$ cat src/rtl/cache_line_writeback.sv
// Dirty-line writeback engine: drains one cache line from line storage as a
// single AXI4 INCR write burst and reports the B response to the controller.
module cache_line_writeback #(
    parameter int unsigned CACHE_LINE_WIDTH = 6,
    parameter int unsigned TAG_WIDTH        = 18,
    parameter int unsigned INDEX_WIDTH      = 8,
    parameter logic [3:0]  AXI_ID           = 4'd1
) (
    input  logic                        clk,
    input  logic                        rst,

    input  logic                        wb_req,
    input  logic [TAG_WIDTH-1:0]        wb_tag,
    input  logic [INDEX_WIDTH-1:0]      wb_index,
    output logic                        wb_ready,
    output logic                        wb_done,
    output logic                        wb_error,

    output logic [CACHE_LINE_WIDTH-3:0] line_rd_off,
    input  logic [31:0]                 line_rd_data,

    output logic [3:0]                  awid,
    output logic [31:0]                 awaddr,
    output logic [7:0]                  awlen,
    output logic [2:0]                  awsize,
    output logic [1:0]                  awburst,
    output logic                        awvalid,
    input  logic                        awready,

    output logic [31:0]                 wdata,
    output logic [3:0]                  wstrb,
    output logic                        wlast,
    output logic                        wvalid,
    input  logic                        wready,

    input  logic [3:0]                  bid,
    input  logic [1:0]                  bresp,
    input  logic                        bvalid,
    output logic                        bready
);

    localparam int unsigned OFF_W     = CACHE_LINE_WIDTH - 2;
    localparam int unsigned NUM_WORDS = 1 << OFF_W;
    localparam logic [OFF_W-1:0] LAST_BEAT = OFF_W'(NUM_WORDS - 1);

    localparam logic [1:0] ST_IDLE = 2'd0;
    localparam logic [1:0] ST_ADDR = 2'd1;
    localparam logic [1:0] ST_DATA = 2'd2;
    localparam logic [1:0] ST_RESP = 2'd3;

    logic [1:0]             state_q,  state_nxt;
    logic [OFF_W-1:0]       cnt_q,    cnt_nxt;
    logic [TAG_WIDTH-1:0]   tag_q,    tag_nxt;
    logic [INDEX_WIDTH-1:0] index_q,  index_nxt;

    logic ready_nxt;
    logic done_nxt;
    logic error_nxt;
    logic awvalid_nxt;
    logic wvalid_nxt;
    logic wlast_nxt;
    logic bready_nxt;

    // bid and the low bresp bit carry nothing this engine acts on
    logic unused_inputs;
    assign unused_inputs = ^{bid, bresp[0]};

    // Constant burst shape and address built from the latched line identity
    assign awid    = AXI_ID;
    assign awaddr  = {tag_q, index_q, CACHE_LINE_WIDTH'(0)};
    assign awlen   = 8'(NUM_WORDS - 1);
    assign awsize  = 3'b010;
    assign awburst = 2'b01;
    assign wstrb   = 4'hF;

    // Storage read port follows the beat counter; data is passed straight through
    assign line_rd_off = cnt_q;
    assign wdata       = line_rd_data;

    // Next-state, beat counter and registered-output decode
    always_comb begin
        state_nxt = state_q;
        cnt_nxt   = cnt_q;
        tag_nxt   = tag_q;
        index_nxt = index_q;
        done_nxt  = 1'b0;
        error_nxt = 1'b0;

        case (state_q)
            ST_IDLE: begin
                if (wb_req) begin
                    tag_nxt   = wb_tag;
                    index_nxt = wb_index;
                    cnt_nxt   = '0;
                    state_nxt = ST_ADDR;
                end
            end
            ST_ADDR: begin
                if (awready) begin
                    state_nxt = ST_DATA;
                end
            end
            ST_DATA: begin
                if (wready) begin
                    cnt_nxt = cnt_q + OFF_W'(1);
                    if (cnt_q == LAST_BEAT) begin
                        state_nxt = ST_RESP;
                    end
                end
            end
            ST_RESP: begin
                if (bvalid) begin
                    done_nxt  = 1'b1;
                    error_nxt = bresp[1];
                    state_nxt = ST_IDLE;
                end
            end
            default: begin
                state_nxt = ST_IDLE;
            end
        endcase

        ready_nxt   = (state_nxt == ST_IDLE);
        awvalid_nxt = (state_nxt == ST_ADDR);
        wvalid_nxt  = (state_nxt == ST_DATA);
        bready_nxt  = (state_nxt == ST_RESP);
        wlast_nxt   = (state_nxt == ST_DATA) && (cnt_nxt == LAST_BEAT);
    end

    // State, datapath and output registers
    always_ff @(posedge clk or negedge rst) begin
        if (!rst) begin
            state_q  <= ST_IDLE;
            cnt_q    <= '0;
            tag_q    <= '0;
            index_q  <= '0;
            wb_ready <= 1'b1;
            wb_done  <= 1'b0;
            wb_error <= 1'b0;
            awvalid  <= 1'b0;
            wvalid   <= 1'b0;
            wlast    <= 1'b0;
            bready   <= 1'b0;
        end else begin
            state_q  <= state_nxt;
            cnt_q    <= cnt_nxt;
            tag_q    <= tag_nxt;
            index_q  <= index_nxt;
            wb_ready <= ready_nxt;
            wb_done  <= done_nxt;
            wb_error <= error_nxt;
            awvalid  <= awvalid_nxt;
            wvalid   <= wvalid_nxt;
            wlast    <= wlast_nxt;
            bready   <= bready_nxt;
        end
    end

endmodule

$ cat config.mk
export PLATFORM = ihp-sg13g2
export DESIGN_NAME = cache_line_writeback
export DESIGN_NICKNAME = d
export VERILOG_FILES = /design/src/rtl/cache_line_writeback.sv
export SDC_FILE = /design/constraint.sdc
export NUM_CORES = 1
export LEC_CHECK = 0
export ABC_CLOCK_PERIOD_IN_PS = 2600
export BUFFER_PORTS_ARGS = -buffer_cell sg13g2_buf_2
export CAP_MARGIN = 10
export CORE_ASPECT_RATIO = 0.5
export CORE_MARGIN = 24
export CORE_UTILIZATION = 34
export CTS_CLUSTER_SIZE = 6
export DETAILED_ROUTE_END_ITERATION = 12
export PLACE_DENSITY = 0.69
export SYNTH_ARGS = -nofsm -noshare
export SYNTH_HDL_FRONTEND = slang
export SYNTH_SLANG_ARGS = --single-unit
$ cat constraint.sdc
create_clock -name clk -period 2.6 [get_ports clk]
set_input_delay 0.13 -clock clk [delete_from_list [all_inputs] [get_ports clk]]
set_output_delay 0.13 -clock clk [all_outputs]
set_load 0.01 [all_outputs]
=== Word-level counts from Yosys, hierarchy flattened ===
Index checks and enable logic that the tools add are counted.

* Output and inout port bits: 96
* Logic and storage cells: 37
* Input port bits: 70
* Flip-flop bits (word level): 39

* Multiplexer cells: 13
* Eq/ne operators: 8
* Reductions and logical operators: 4
* Add/sub/neg operators: 1

{| class="wikitable"
|+ Operators with widths
! cell !! count
|-
| 2-to-1 mux 2 bit || 5
|-
| equality test 2 bit, second input constant || 4
|-
| equality test 4 bit, second input constant || 2
|-
| 2-to-1 mux 4 bit || 2
|-
| case mux 2 bit (4 select lines) || 1
|-
| case mux 4 bit (2 select lines) || 1
|-
| adder 4 x 1 -> 4 bit, second input constant || 1
|-
| equality test 2 x 1 -> 1 bit, second input constant || 2
|-
| logical NOT 2 bit || 2
|-
| 2-to-1 mux 1 bit || 4
|-
| AND reduction 2 bit || 1
|-
| logical AND 1 bit || 1
|}

=== Longest topological paths before layout ===
Gate-level depths: netlist (run 1).

* Word-level depth: 6
* Gate-level depth with buffers: 6
* Depth with buffers taken out: 4

=== Worst setup path after synthesis (run 1) ===
No wires, ideal clock.

* Path type: register -> register
* From: register state_q[0]
* To: register tag_q[10]
* Period minus slack after synthesis: 876 ps
* Stages on the path, launching flop included: 7
* Data arrival time: 754 ps
* Library setup time: 122 ps
* Buffers on the path: 3
* Path slack: 1724 ps
* Required time: 2478 ps
* Path through: dfrbpq_1 buf_16 inv_4 and3_2 buf_8 buf_16 mux2_1

* Cells in the longest elaborated chain, start to end: 2

{| class="wikitable"
|+ RTL lines
! what !! line !! text
|-
| start: declaration || 51 || <nowiki>logic [1:0] state_q, state_nxt;</nowiki>
|-
| start signal: assignment || 145 || <nowiki>state_q <= state_nxt;</nowiki>
|-
| logical NOT 2 bit || 89 || <nowiki>case (state_q)</nowiki>
|-
| AND reduction 2 bit (no source line) || - ||
|-
| end signal: assignment || 147 || <nowiki>tag_q <= tag_nxt;</nowiki>
|-
| end: declaration || 53 || <nowiki>logic [TAG_WIDTH-1:0] tag_q, tag_nxt;</nowiki>
|}

No other way between the ends.
A chain may end at the register's enable or synchronous reset.

=== Final worst setup path (run 1) ===
* From: register state_q[0]
* To: register tag_q[12]

Same word-level chain as after synthesis.

==> results.py, run 1 <==
metrics = {
    "status": {
        "status": "completed",
    },
    "timing": {
        "grt_setup_unrepaired": "no",
        "hold_viol": 0,
        "finClkSkew_ps": 2.38,
        "finalSetupViolCount": 0,
        "period_share": 0.506,
        "slew_viol_final": 0,
        "layout_min_cycle_time_ps": 1310,
        "drv_fanout": 0,
        "slew_headroom": 0.907,
        "fin_setup_tns_ps": 0,
        "max_freq_mhz": 761,
        "worst_pin_slew_ps": 233,
    },
    "clocking": {
        "clock-sinks": 39,
        "tritoncts": "done",
        "cts_buffer_depth": 2,
        "path_clk_slew_ps": 30,
        "cts_hold_buf": 0,
        "cts_buffers": 9,
        "clock_latency_ps": 170,
        "cts-root-buf": "buf_8",
        "htreeDepth": 3,
        "postCtsSetupBuffers": 0,
        "cts_resized": 0,
    },
    "global_route": {
        "grt_use_total": 0.0400,
        "grt_max_degree": 9,
        "grt_pass1_vias": 1271,
        "overflow": 0,
        "grt_pass1_wl_um": 9710,
        "antenna_found_initial": 0,
    },
    "power_and_ir_drop": {
        "power.share.switching": 0.227,
        "power_density_nw_per_um2": 580,
        "ir_drop_mv": 7.05,
        "comb_power_share": 0.266,
        "p_sw_mw": 0.518,
        "p_clk_frac": 0.177,
        "seqPwrFrac": 0.557,
        "p_int_mw": 1.76,
        "p_leak_nw": 379,
    },
    "critical_path": {
        "crit_required_ps": 2650,
        "path_common_cell": "buf_1",
        "crit_buf_inv": 4,
        "critical_path_depth": 6,
        "critical_path.top_delay_family": "buffers and inverters",
        "crit_slowest_cell": "buf_1",
        "setup.worst_path.class": "register to register",
        "end_kind": "register",
        "crit_chain": "inv_4 -> and3_2 -> buf_1 -> buf_1 -> buf_1 -> mux2_1",
        "start_kind": "register",
        "crit_path_max_incr_delay_ps": 250,
        "cp_max_fo": 8,
        "arrival_ps": 1360,
        "r2r_cells": 6,
    },
    "yosys": {
        "synth_area_leaders": "dfrbpq_1 (56%), mux2_1 (15%), buf_1 (13%)",
        "synth_top_area_frac": 0.560,
        "ys_seq_area_frac": 0.560,
        "syn_inst": 176,
        "synth_cell_type_count": 30,
        "synth_area_per_cell_um2": 19.4,
        "syn_area_um2": 3410,
        "ys_ff_latch": 39,
        "synth_top_area_cell": "dfrbpq_1",
        "yosys_warnings": 1,
    },
    "finish": {
        "drive_gt1_frac": 0.374,
        "final_cells": 227,
        "area_growth_syn_to_layout_pct": 15.4,
        "antenna_cells": 0,
        "nNetsFinal": 298,
    },
    "detailed_routing": {
        "metal3_length_um": 2460,
        "vias_per_cell": 5.09,
        "wl_um": 6880,
        "wl_per_cell_um": 30.3,
        "dr_total_vias": 1156,
        "route.metal4.wl_um": 181,
        "drt_first_pass_iters": 4,
        "drc_errors": 0,
        "dr.first_iter.drc_count": 50,
        "metal2Wirelength_um": 4240,
        "ant_nets": 0,
        "highest_layer": "Metal4",
    },
    "floorplan": {
        "io_pins": 166,
        "die_area_um2": 22500,
        "core-area_um2": 9630,
        "die_h_um": 119,
        "initial_utilization": 0.354,
        "dieWidth_um": 190,
        "placementRows": 18,
        "well_tap_count": 0,
    },
    "worst_hold_path": {
        "hold_class": "primary input to register",
        "holdPathStages": 2,
    },
    "placement": {
        "dp_hpwl_um": 5770,
        "place_inst": 217,
        "portBuffers": 69,
        "gp_congestion": 0.531,
    },
    "job": {
        "cap_viol_max_count": 0,
    },
}
[through the flow]
| step | power (mW) | utilization | setup WS, ps | hold WS [ps] | cell area, µm² |
|---|---|---|---|---|---|
| final | 2.28 | 0.408 | 1290 | 110 | 3940 |
| after global routing | 2.40 | 0.408 | 1190 | 99.3 | 3940 |
| after CTS | 2.31 | 0.408 | 1250 | 102 | 3940 |
| after detailed placement | 1.90 | 0.386 | 1260 | 260 | 3720 |
| after global placement | 1.88 | 0.386 | 1310 | 260 | 3720 |
| after floorplan | 1.69 | - | 1720 | 217 | 3590 |
[cell usage in the layout (no fill, tap or decap), drive strengths merged, types with 2 or more instances in the layout]
cell type / n
buf: 89
dfrbpq: 39
tiehi: 11
tielo: 16
nor3: 4
inv: 10
and3: 2
a22oi: 2
nor2: 6
nand2b: 5
o21ai: 4
nand2: 3
mux2: 29
[flip-flops by register name, summed over array words and instances (netlist names)]
name and flops:
state_q 2, wlast 1, wb_error 1, wb_done 1, bready 1, line_rd_off 4
wb_ready 1, tag_q 18, awvalid 1, wvalid 1, index_q 8
[cell usage after synthesis]
cell and number:
inv_2 1, nor2_1 6, buf_16 2, and3_1 1, and3_2 1, buf_8 2
inv_1 7, dfrbpq_1 39, nor3_1 3, a21oi_1 1, tiehi 1, nor4_1 1
buf_1 59, o21ai_1 4, mux2_1 28, a22oi_1 2, nand3b_1 1, inv_4 1
nand2b_2 1, xnor2_1 1, and2_1 1, nand3_1 1, nand2_2 1, mux2_2 1
buf_4 1, or2_1 1, tielo 1, nand2b_1 4, nand2_1 2, nor3_2 1
[worst paths after layout]
path,startpoint,end,slack [ps]
worst max-delay path,state_q[0],tag_q[12],1290
worst min-delay path,bresp[1],wb_error,110
worst max register to register,state_q[0],tag_q[12],1290
worst min register to register,tag_q[14],tag_q[14],310
max in group asynchronous,rst,wlast,1910
min in group asynchronous,rst,tag_q[11],170
[logic make-up after synthesis]
logic type	count (synthesis)	share of synthesized area
buf+inv	73	0.187
flops	39	0.560
mux	29	0.155
simple gates	25	0.0702
compound gates	7	0.0197
other cells	2	0.00426
xor+xnor	1	0.00426
[area by class of cell]
| class | instances | area [µm²] |
|---|---|---|
| Fill cell | 598 | 5700 |
| Sequential cell | 39 | 1910 |
| Multi-Input combinational cell | 62 | 849 |
| Timing Repair Buffer | 80 | 706 |
| Clock buffer | 9 | 212 |
| Tie cell | 27 | 196 |
| Inverter | 9 | 56.2 |
| Clock inverter | 1 | 5.44 |
[layer usage]
metal	vias up	track usage
Metal5	-	0
Metal4	0	0.00363
Metal3	44	0.0527
Metal2	493	0.112
Metal1	619	-
[power by group through the flow]
stage / registers, mW / clock network (mW) / logic [mW]
detailed placement: 1.28 / 0 / 0.618
CTS: 1.28 / 0.412 / 0.620
global route: 1.30 / 0.438 / 0.667
finish: 1.27 / 0.403 / 0.607
global placement: 1.27 / 0 / 0.608
floorplan: 1.31 / 0 / 0.375
Power figures use the tool's default switching activity.
==> inputs of run 2 (changes only) <==
--- a/config.mk
+++ b/config.mk
@@ -5,7 +5,7 @@
 export SDC_FILE = /design/constraint.sdc
 export NUM_CORES = 1
 export LEC_CHECK = 0
-export ABC_CLOCK_PERIOD_IN_PS = 2600
+export ABC_CLOCK_PERIOD_IN_PS = 1290
 export BUFFER_PORTS_ARGS = -buffer_cell sg13g2_buf_2
 export CAP_MARGIN = 10
 export CORE_ASPECT_RATIO = 0.5
==> constraint.sdc (replaced) <==
create_clock -name clk -period 1.29 [get_ports clk]
set_input_delay 0.0645 -clock clk [delete_from_list [all_inputs] [get_ports clk]]
set_output_delay 0.0645 -clock clk [all_outputs]
set_load 0.01 [all_outputs]
==> results.py, run 2 (synthesized netlist as in run 1, its figures left out) <==
metrics = {
    "timing": {
        "worst_slack_ps": 307,
        "finClkSkew_ps": 3.03,
        "finalSetupViolCount": 0,
        "worst_pin_slew_ps": 237,
        "fin_setup_tns_ps": 0,
        "slew_headroom": 0.905,
        "drv_fanout": 0,
        "period_share": 0.762,
        "hold_viol": 0,
        "slew_viol_final": 0,
        "max_freq_mhz": 1020,
        "grt_setup_unrepaired": "no",
        "layout_min_cycle_time_ps": 983,
    },
    "critical_path": {
        "startpoint": "state_q[0]",
        "crit_required_ps": 1340,
        "arrival_ps": 1040,
        "crit_slowest_cell": "dfrbpq_1",
        "critical_path.top_delay_family": "simple AND/OR/NAND/NOR gates",
        "critical_path_depth": 5,
        "cp_max_fo": 8,
        "r2r_cells": 5,
        "crit_buf_inv": 1,
        "crit_chain": "buf_1 -> nand2b_2 -> nor3_2 -> nand2_2 -> mux2_1",
        "end_kind": "register",
        "start_kind": "register",
        "crit_path_max_incr_delay_ps": 190,
        "timing.rr.start": "state_q[0]",
        "setup.worst_path.class": "register to register",
    },
    "power_and_ir_drop": {
        "ir_drop_mv": 4.94,
        "power_density_nw_per_um2": 1170,
        "p_leak_nw": 376,
    },
    "finish": {
        "fillers": 603,
        "area_growth_syn_to_layout_pct": 15.4,
        "top_register": "tag_q",
        "nNetsFinal": 298,
        "final_common_cell": "buf_2",
        "antenna_cells": 0,
        "drive_gt1_frac": 0.379,
        "multi_input_area_um2": 849,
        "largest_reg_flops": 18,
        "layout_common_cells": "buf_2 (70), dfrbpq_1 (39), mux2_1 (28)",
        "seq_area_um2": 1910,
    },
    "detailed_routing": {
        "drc_errors": 0,
        "ant_nets": 0,
        "dr_total_vias": 1202,
        "drt_first_pass_iters": 4,
        "dr.first_iter.drc_count": 76,
        "wl_um": 6990,
        "vias_per_cell": 5.30,
        "wl_per_cell_um": 30.8,
        "metal2Wirelength_um": 4230,
        "route.metal4.wl_um": 226,
        "metal3_length_um": 2530,
    },
    "clocking": {
        "cts_hold_buf": 0,
        "cts_resized": 0,
        "clock_latency_ps": 170,
        "cts_buffer_depth": 2,
        "tritoncts": "done",
        "path_clk_slew_ps": 30,
        "cts_buffers": 9,
        "postCtsSetupBuffers": 0,
        "clock-sinks": 39,
        "htreeDepth": 3,
        "cts-root-buf": "buf_8",
    },
    "placement": {
        "dp_hpwl_um": 5840,
        "portBuffers": 69,
        "gp_congestion": 0.531,
        "pre_cts_slack_ps": 294,
    },
    "floorplan": {
        "die_h_um": 119,
        "well_tap_count": 0,
        "placementRows": 18,
        "io_pins": 166,
        "initial_utilization": 0.354,
        "dieWidth_um": 190,
        "core-area_um2": 9630,
        "die_area_um2": 22500,
    },
    "status": {
        "status": "completed",
    },
    "global_route": {
        "grt_pass1_wl_um": 9930,
        "grt_use_total": 0.0415,
        "grt_pass1_vias": 1288,
        "antenna_found_initial": 0,
        "grt_max_degree": 9,
        "overflow": 0,
    },
    "worst_hold_path": {
        "hold_class": "primary input to register",
        "holdPathStages": 2,
        "hp-start": "bresp[1]",
    },
    "job": {
        "cap_viol_max_count": 0,
    },
}
[run 2: cell types whose count changed in the layout (fill, tap and decap cells not counted)]
| cell | delta |
|---|---|
| buf_1 | -1 |
| buf_2 | +1 |
[run 2: per-layer routing]
metal	track usage	part of all wire
Metal2	0.117	0.61
Metal3	0.0542	0.36
Metal4	0.00363	0.032
Metal5	0	0
[run 2: layout make-up]
| class | count | area share |
|---|---|---|
| repair buffers | 80 | 0.180 |
| tie cells | 27 | 0.0498 |
| flip-flops and latches | 39 | 0.485 |
| inverters | 9 | 0.0143 |
| multi-input cells | 62 | 0.216 |
| clock buffers | 9 | 0.0539 |
| clock inverters | 1 | 0.00138 |
[run 2: metrics by stage]
stage,utilization,power [mW],hold slack [ps],instance area [µm²],instances
floorplan,-,3.40,151,3590,201
global placement,0.386,3.79,129,3720,217
detailed placement,0.386,3.83,129,3720,217
CTS,0.409,4.66,40.5,3940,227
global route,0.409,4.86,39.5,3940,227
finish,0.409,4.61,45.4,3940,227
[run 2: where the power goes]
part	switching, mW	internal (mW)
logic	0.558	0.666
registers	0.186	2.38
clock network	0.306	0.513
[run 2: final timing paths]
kind                                  end  slack [ps]
hold reg to reg                 tag_q[10]         310
hold / removal                   wb_error          50
min in group asynchronous  line_rd_off[1]         330
max in group asynchronous      index_q[4]         900
setup reg to reg           line_rd_off[3]         310
setup / recovery           line_rd_off[3]         310
==> inputs of run 3 (changes only) <==
--- a/config.mk
+++ b/config.mk
@@ -5,7 +5,8 @@
 export SDC_FILE = /design/constraint.sdc
 export NUM_CORES = 1
 export LEC_CHECK = 0
-export ABC_CLOCK_PERIOD_IN_PS = 1290
+export ABC_AREA = 1
+export ABC_CLOCK_PERIOD_IN_PS = 800
 export BUFFER_PORTS_ARGS = -buffer_cell sg13g2_buf_2
 export CAP_MARGIN = 10
 export CORE_ASPECT_RATIO = 0.5
@@ -13,7 +14,7 @@
 export CORE_UTILIZATION = 34
 export CTS_CLUSTER_SIZE = 6
 export DETAILED_ROUTE_END_ITERATION = 12
-export PLACE_DENSITY = 0.69
+export PLACE_DENSITY = 0.72
 export SYNTH_ARGS = -nofsm -noshare
 export SYNTH_HDL_FRONTEND = slang
 export SYNTH_SLANG_ARGS = --single-unit
==> constraint.sdc (replaced) <==
create_clock -name clk -period 0.8 [get_ports clk]
set_input_delay 0.04 -clock clk [delete_from_list [all_inputs] [get_ports clk]]
set_output_delay 0.04 -clock clk [all_outputs]
set_load 0.01 [all_outputs]
==> results.py, run 3 <==
metrics = {
    "detailed_routing": {
        "metal3_length_um": 2790,
        "metal2Wirelength_um": 4550,
        "ant_nets": 0,
        "wl_per_cell_um": 29.5,
        "dr.first_iter.drc_count": 72,
        "drc_errors": 0,
        "vias_per_cell": 4.86,
        "drt_first_pass_iters": 4,
        "route.metal4.wl_um": 123,
        "highest_layer": "Metal4",
        "wl_um": 7460,
        "dr_total_vias": 1230,
    },
    "power_and_ir_drop": {
        "comb_power_share": 0.318,
        "power_density_nw_per_um2": 1850,
        "p_sw_mw": 1.88,
        "p_int_mw": 6.27,
        "p_leak_nw": 326,
        "ir_drop_mv": 34.1,
        "seqPwrFrac": 0.505,
        "power_mw": 8.15,
        "power.share.switching": 0.230,
        "p_clk_frac": 0.177,
    },
    "finish": {
        "final_cells": 253,
        "top_register": "tag_q",
        "layout_common_cells": "buf_2 (71), dfrbpq_1 (37), mux2_1 (27)",
        "area_growth_syn_to_layout_pct": 32.2,
        "drive_gt1_frac": 0.458,
        "nNetsFinal": 318,
        "final_common_cell": "buf_2",
        "multi_input_area_um2": 849,
        "fillers": 485,
        "final_area_um2": 4400,
        "largest_reg_flops": 18,
        "seq_area_um2": 1910,
        "antenna_cells": 0,
    },
    "placement": {
        "pre_cts_slack_ps": -58.5,
        "place_inst": 232,
        "dp_hpwl_um": 6150,
        "portBuffers": 69,
        "place_area_um2": 3920,
        "gp_congestion": 0.539,
    },
    "timing": {
        "period_share": 1.08,
        "drv_fanout": 0,
        "slew_headroom": 0.910,
        "max_freq_mhz": 1160,
        "hold_ws_ps": 25.3,
        "slew_viol_final": 0,
        "layout_min_cycle_time_ps": 864,
        "worst_pin_slew_ps": 226,
        "worst_slack_ps": -63.6,
        "grt_setup_unrepaired": "yes",
        "finClkSkew_ps": 2.98,
        "hold_viol": 0,
        "finalSetupViolCount": 32,
    },
    "critical_path": {
        "crit_required_ps": 860,
        "cp_max_fo": 4,
        "arrival_ps": 920,
        "setup.worst_path.class": "register to register",
        "end_kind": "register",
        "start_kind": "register",
    },
    "floorplan": {
        "initial_utilization": 0.371,
        "die_area_um2": 22200,
        "die_h_um": 118,
        "core-area_um2": 8980,
        "placementRows": 17,
        "dieWidth_um": 188,
        "io_pins": 166,
        "well_tap_count": 0,
    },
    "clocking": {
        "cts_buffers": 9,
        "tritoncts": "done",
        "cts_buffer_depth": 2,
        "htreeDepth": 3,
        "cts-root-buf": "buf_8",
        "clock_latency_ps": 170,
        "path_clk_slew_ps": 30,
        "clock-sinks": 39,
    },
    "yosys": {
        "synth_flop_cell": "dfrbpq_1",
        "synth_area_per_cell_um2": 19.2,
        "syn_area_um2": 3330,
        "synth_top_area_frac": 0.574,
        "yosys_warnings": 1,
        "synth_commonest_cells": "buf_1 (59), dfrbpq_1 (39), mux2_1 (27), inv_1 (7), nand2_2 (6)",
        "ys_seq_area_frac": 0.574,
        "synth_cell_type_count": 22,
        "ys_ff_latch": 39,
        "synth_area_leaders": "dfrbpq_1 (57%), mux2_1 (15%), buf_1 (13%)",
        "synth.most_common_cell": "buf_1",
        "synth_top_area_cell": "dfrbpq_1",
        "syn_inst": 173,
    },
    "job": {
        "cap_viol_max_count": 0,
    },
    "global_route": {
        "antenna_found_initial": 0,
        "grt_max_degree": 9,
        "grt_use_total": 0.0454,
        "grt_pass1_wl_um": 10900,
        "overflow": 0,
        "grt_pass1_vias": 1428,
    },
    "status": {
        "violations": "negative setup slack",
        "status": "complete, but fails checks",
    },
    "worst_hold_path": {
        "hold_class": "primary input to register",
    },
}
==> run 3: cell types whose count changed in the layout (fill, tap and decap cells not counted), moves of 3 or more <==
cell	change
nor3_1	-3
nand2b_1	-3
nor2b_2	+3
o21ai_1	-4
nor2_1	-4
buf_8	+8
buf_16	+3
nand2_2	+7
nor2_2	+4
buf_1	+15
==> run 3: worst paths after layout <==
kind	start	end	slack [ps]	cells after the start
worst max register to register	state_q[0]	wvalid	-60	8
max in group asynchronous	rst	tag_q[4]	390	2
worst max-delay path	state_q[0]	wvalid	-60	8
min in group asynchronous	rst	index_q[4]	120	1
worst min register to register	tag_q[12]	tag_q[12]	320	1
worst min-delay path	bresp[1]	wb_error	30	2
==> run 3: timing repair <==
action	CTS	global route
endpoints found under the setup margin	25	37
gates resized for setup	6	10
hold buffers	0	0
setup buffers	4	2
pin swaps	4	7
==> run 3: layer usage <==
metal,vias up,GRT usage
Metal5,-,0
Metal4,0,0.00222
Metal3,30,0.0607
Metal2,544,0.128
Metal1,656,-
==> run 3: cell type report <==
class | instances | share of cell area
inverters | 10 | 0.0161
flip-flops and latches | 39 | 0.435
clock buffers | 15 | 0.0582
tie cells | 27 | 0.0446
multi-input cells | 60 | 0.193
clock inverters | 1 | 0.00124
repair buffers | 101 | 0.252
==> run 3: logic make-up after synthesis <==
family | Yosys count | share of synthesized area
buffers and inverters | 72 | 0.171
flip-flops | 39 | 0.574
AND/OR/NAND/NOR | 30 | 0.0932
multiplexers | 27 | 0.147
AO/OA/AOI/OAI | 3 | 0.00981
other | 2 | 0.00436
==> run 3: stage by stage <==
step / TNS, ps / util
2_1_floorplan: 0 / -
3_3_place_gp: -877 / 0.437
3_5_place_dp: -860 / 0.437
4_1_cts: -955 / 0.480
5_1_grt: -2780 / 0.490
6_report: -1050 / 0.490
==> run 3: worst max-delay path, cell delays in order (launching register included) <==
cell and delay (ps):
dfrbpq_2 200, buf_8 80, inv_8 20, nand2_2 80, inv_2 50, nand3_1 130, nand2_2 80, nor2b_2 50
buf_1 60
==> run 3: power by group through the flow <==
stage	clock [mW]	sequential (mW)	combinational, mW
2_1_floorplan	0	4.29	1.07
3_3_place_gp	0	4.10	2.27
3_5_place_dp	0	4.13	2.33
4_1_cts	1.47	4.11	2.50
5_1_grt	1.55	4.20	2.82
6_report	1.45	4.11	2.59
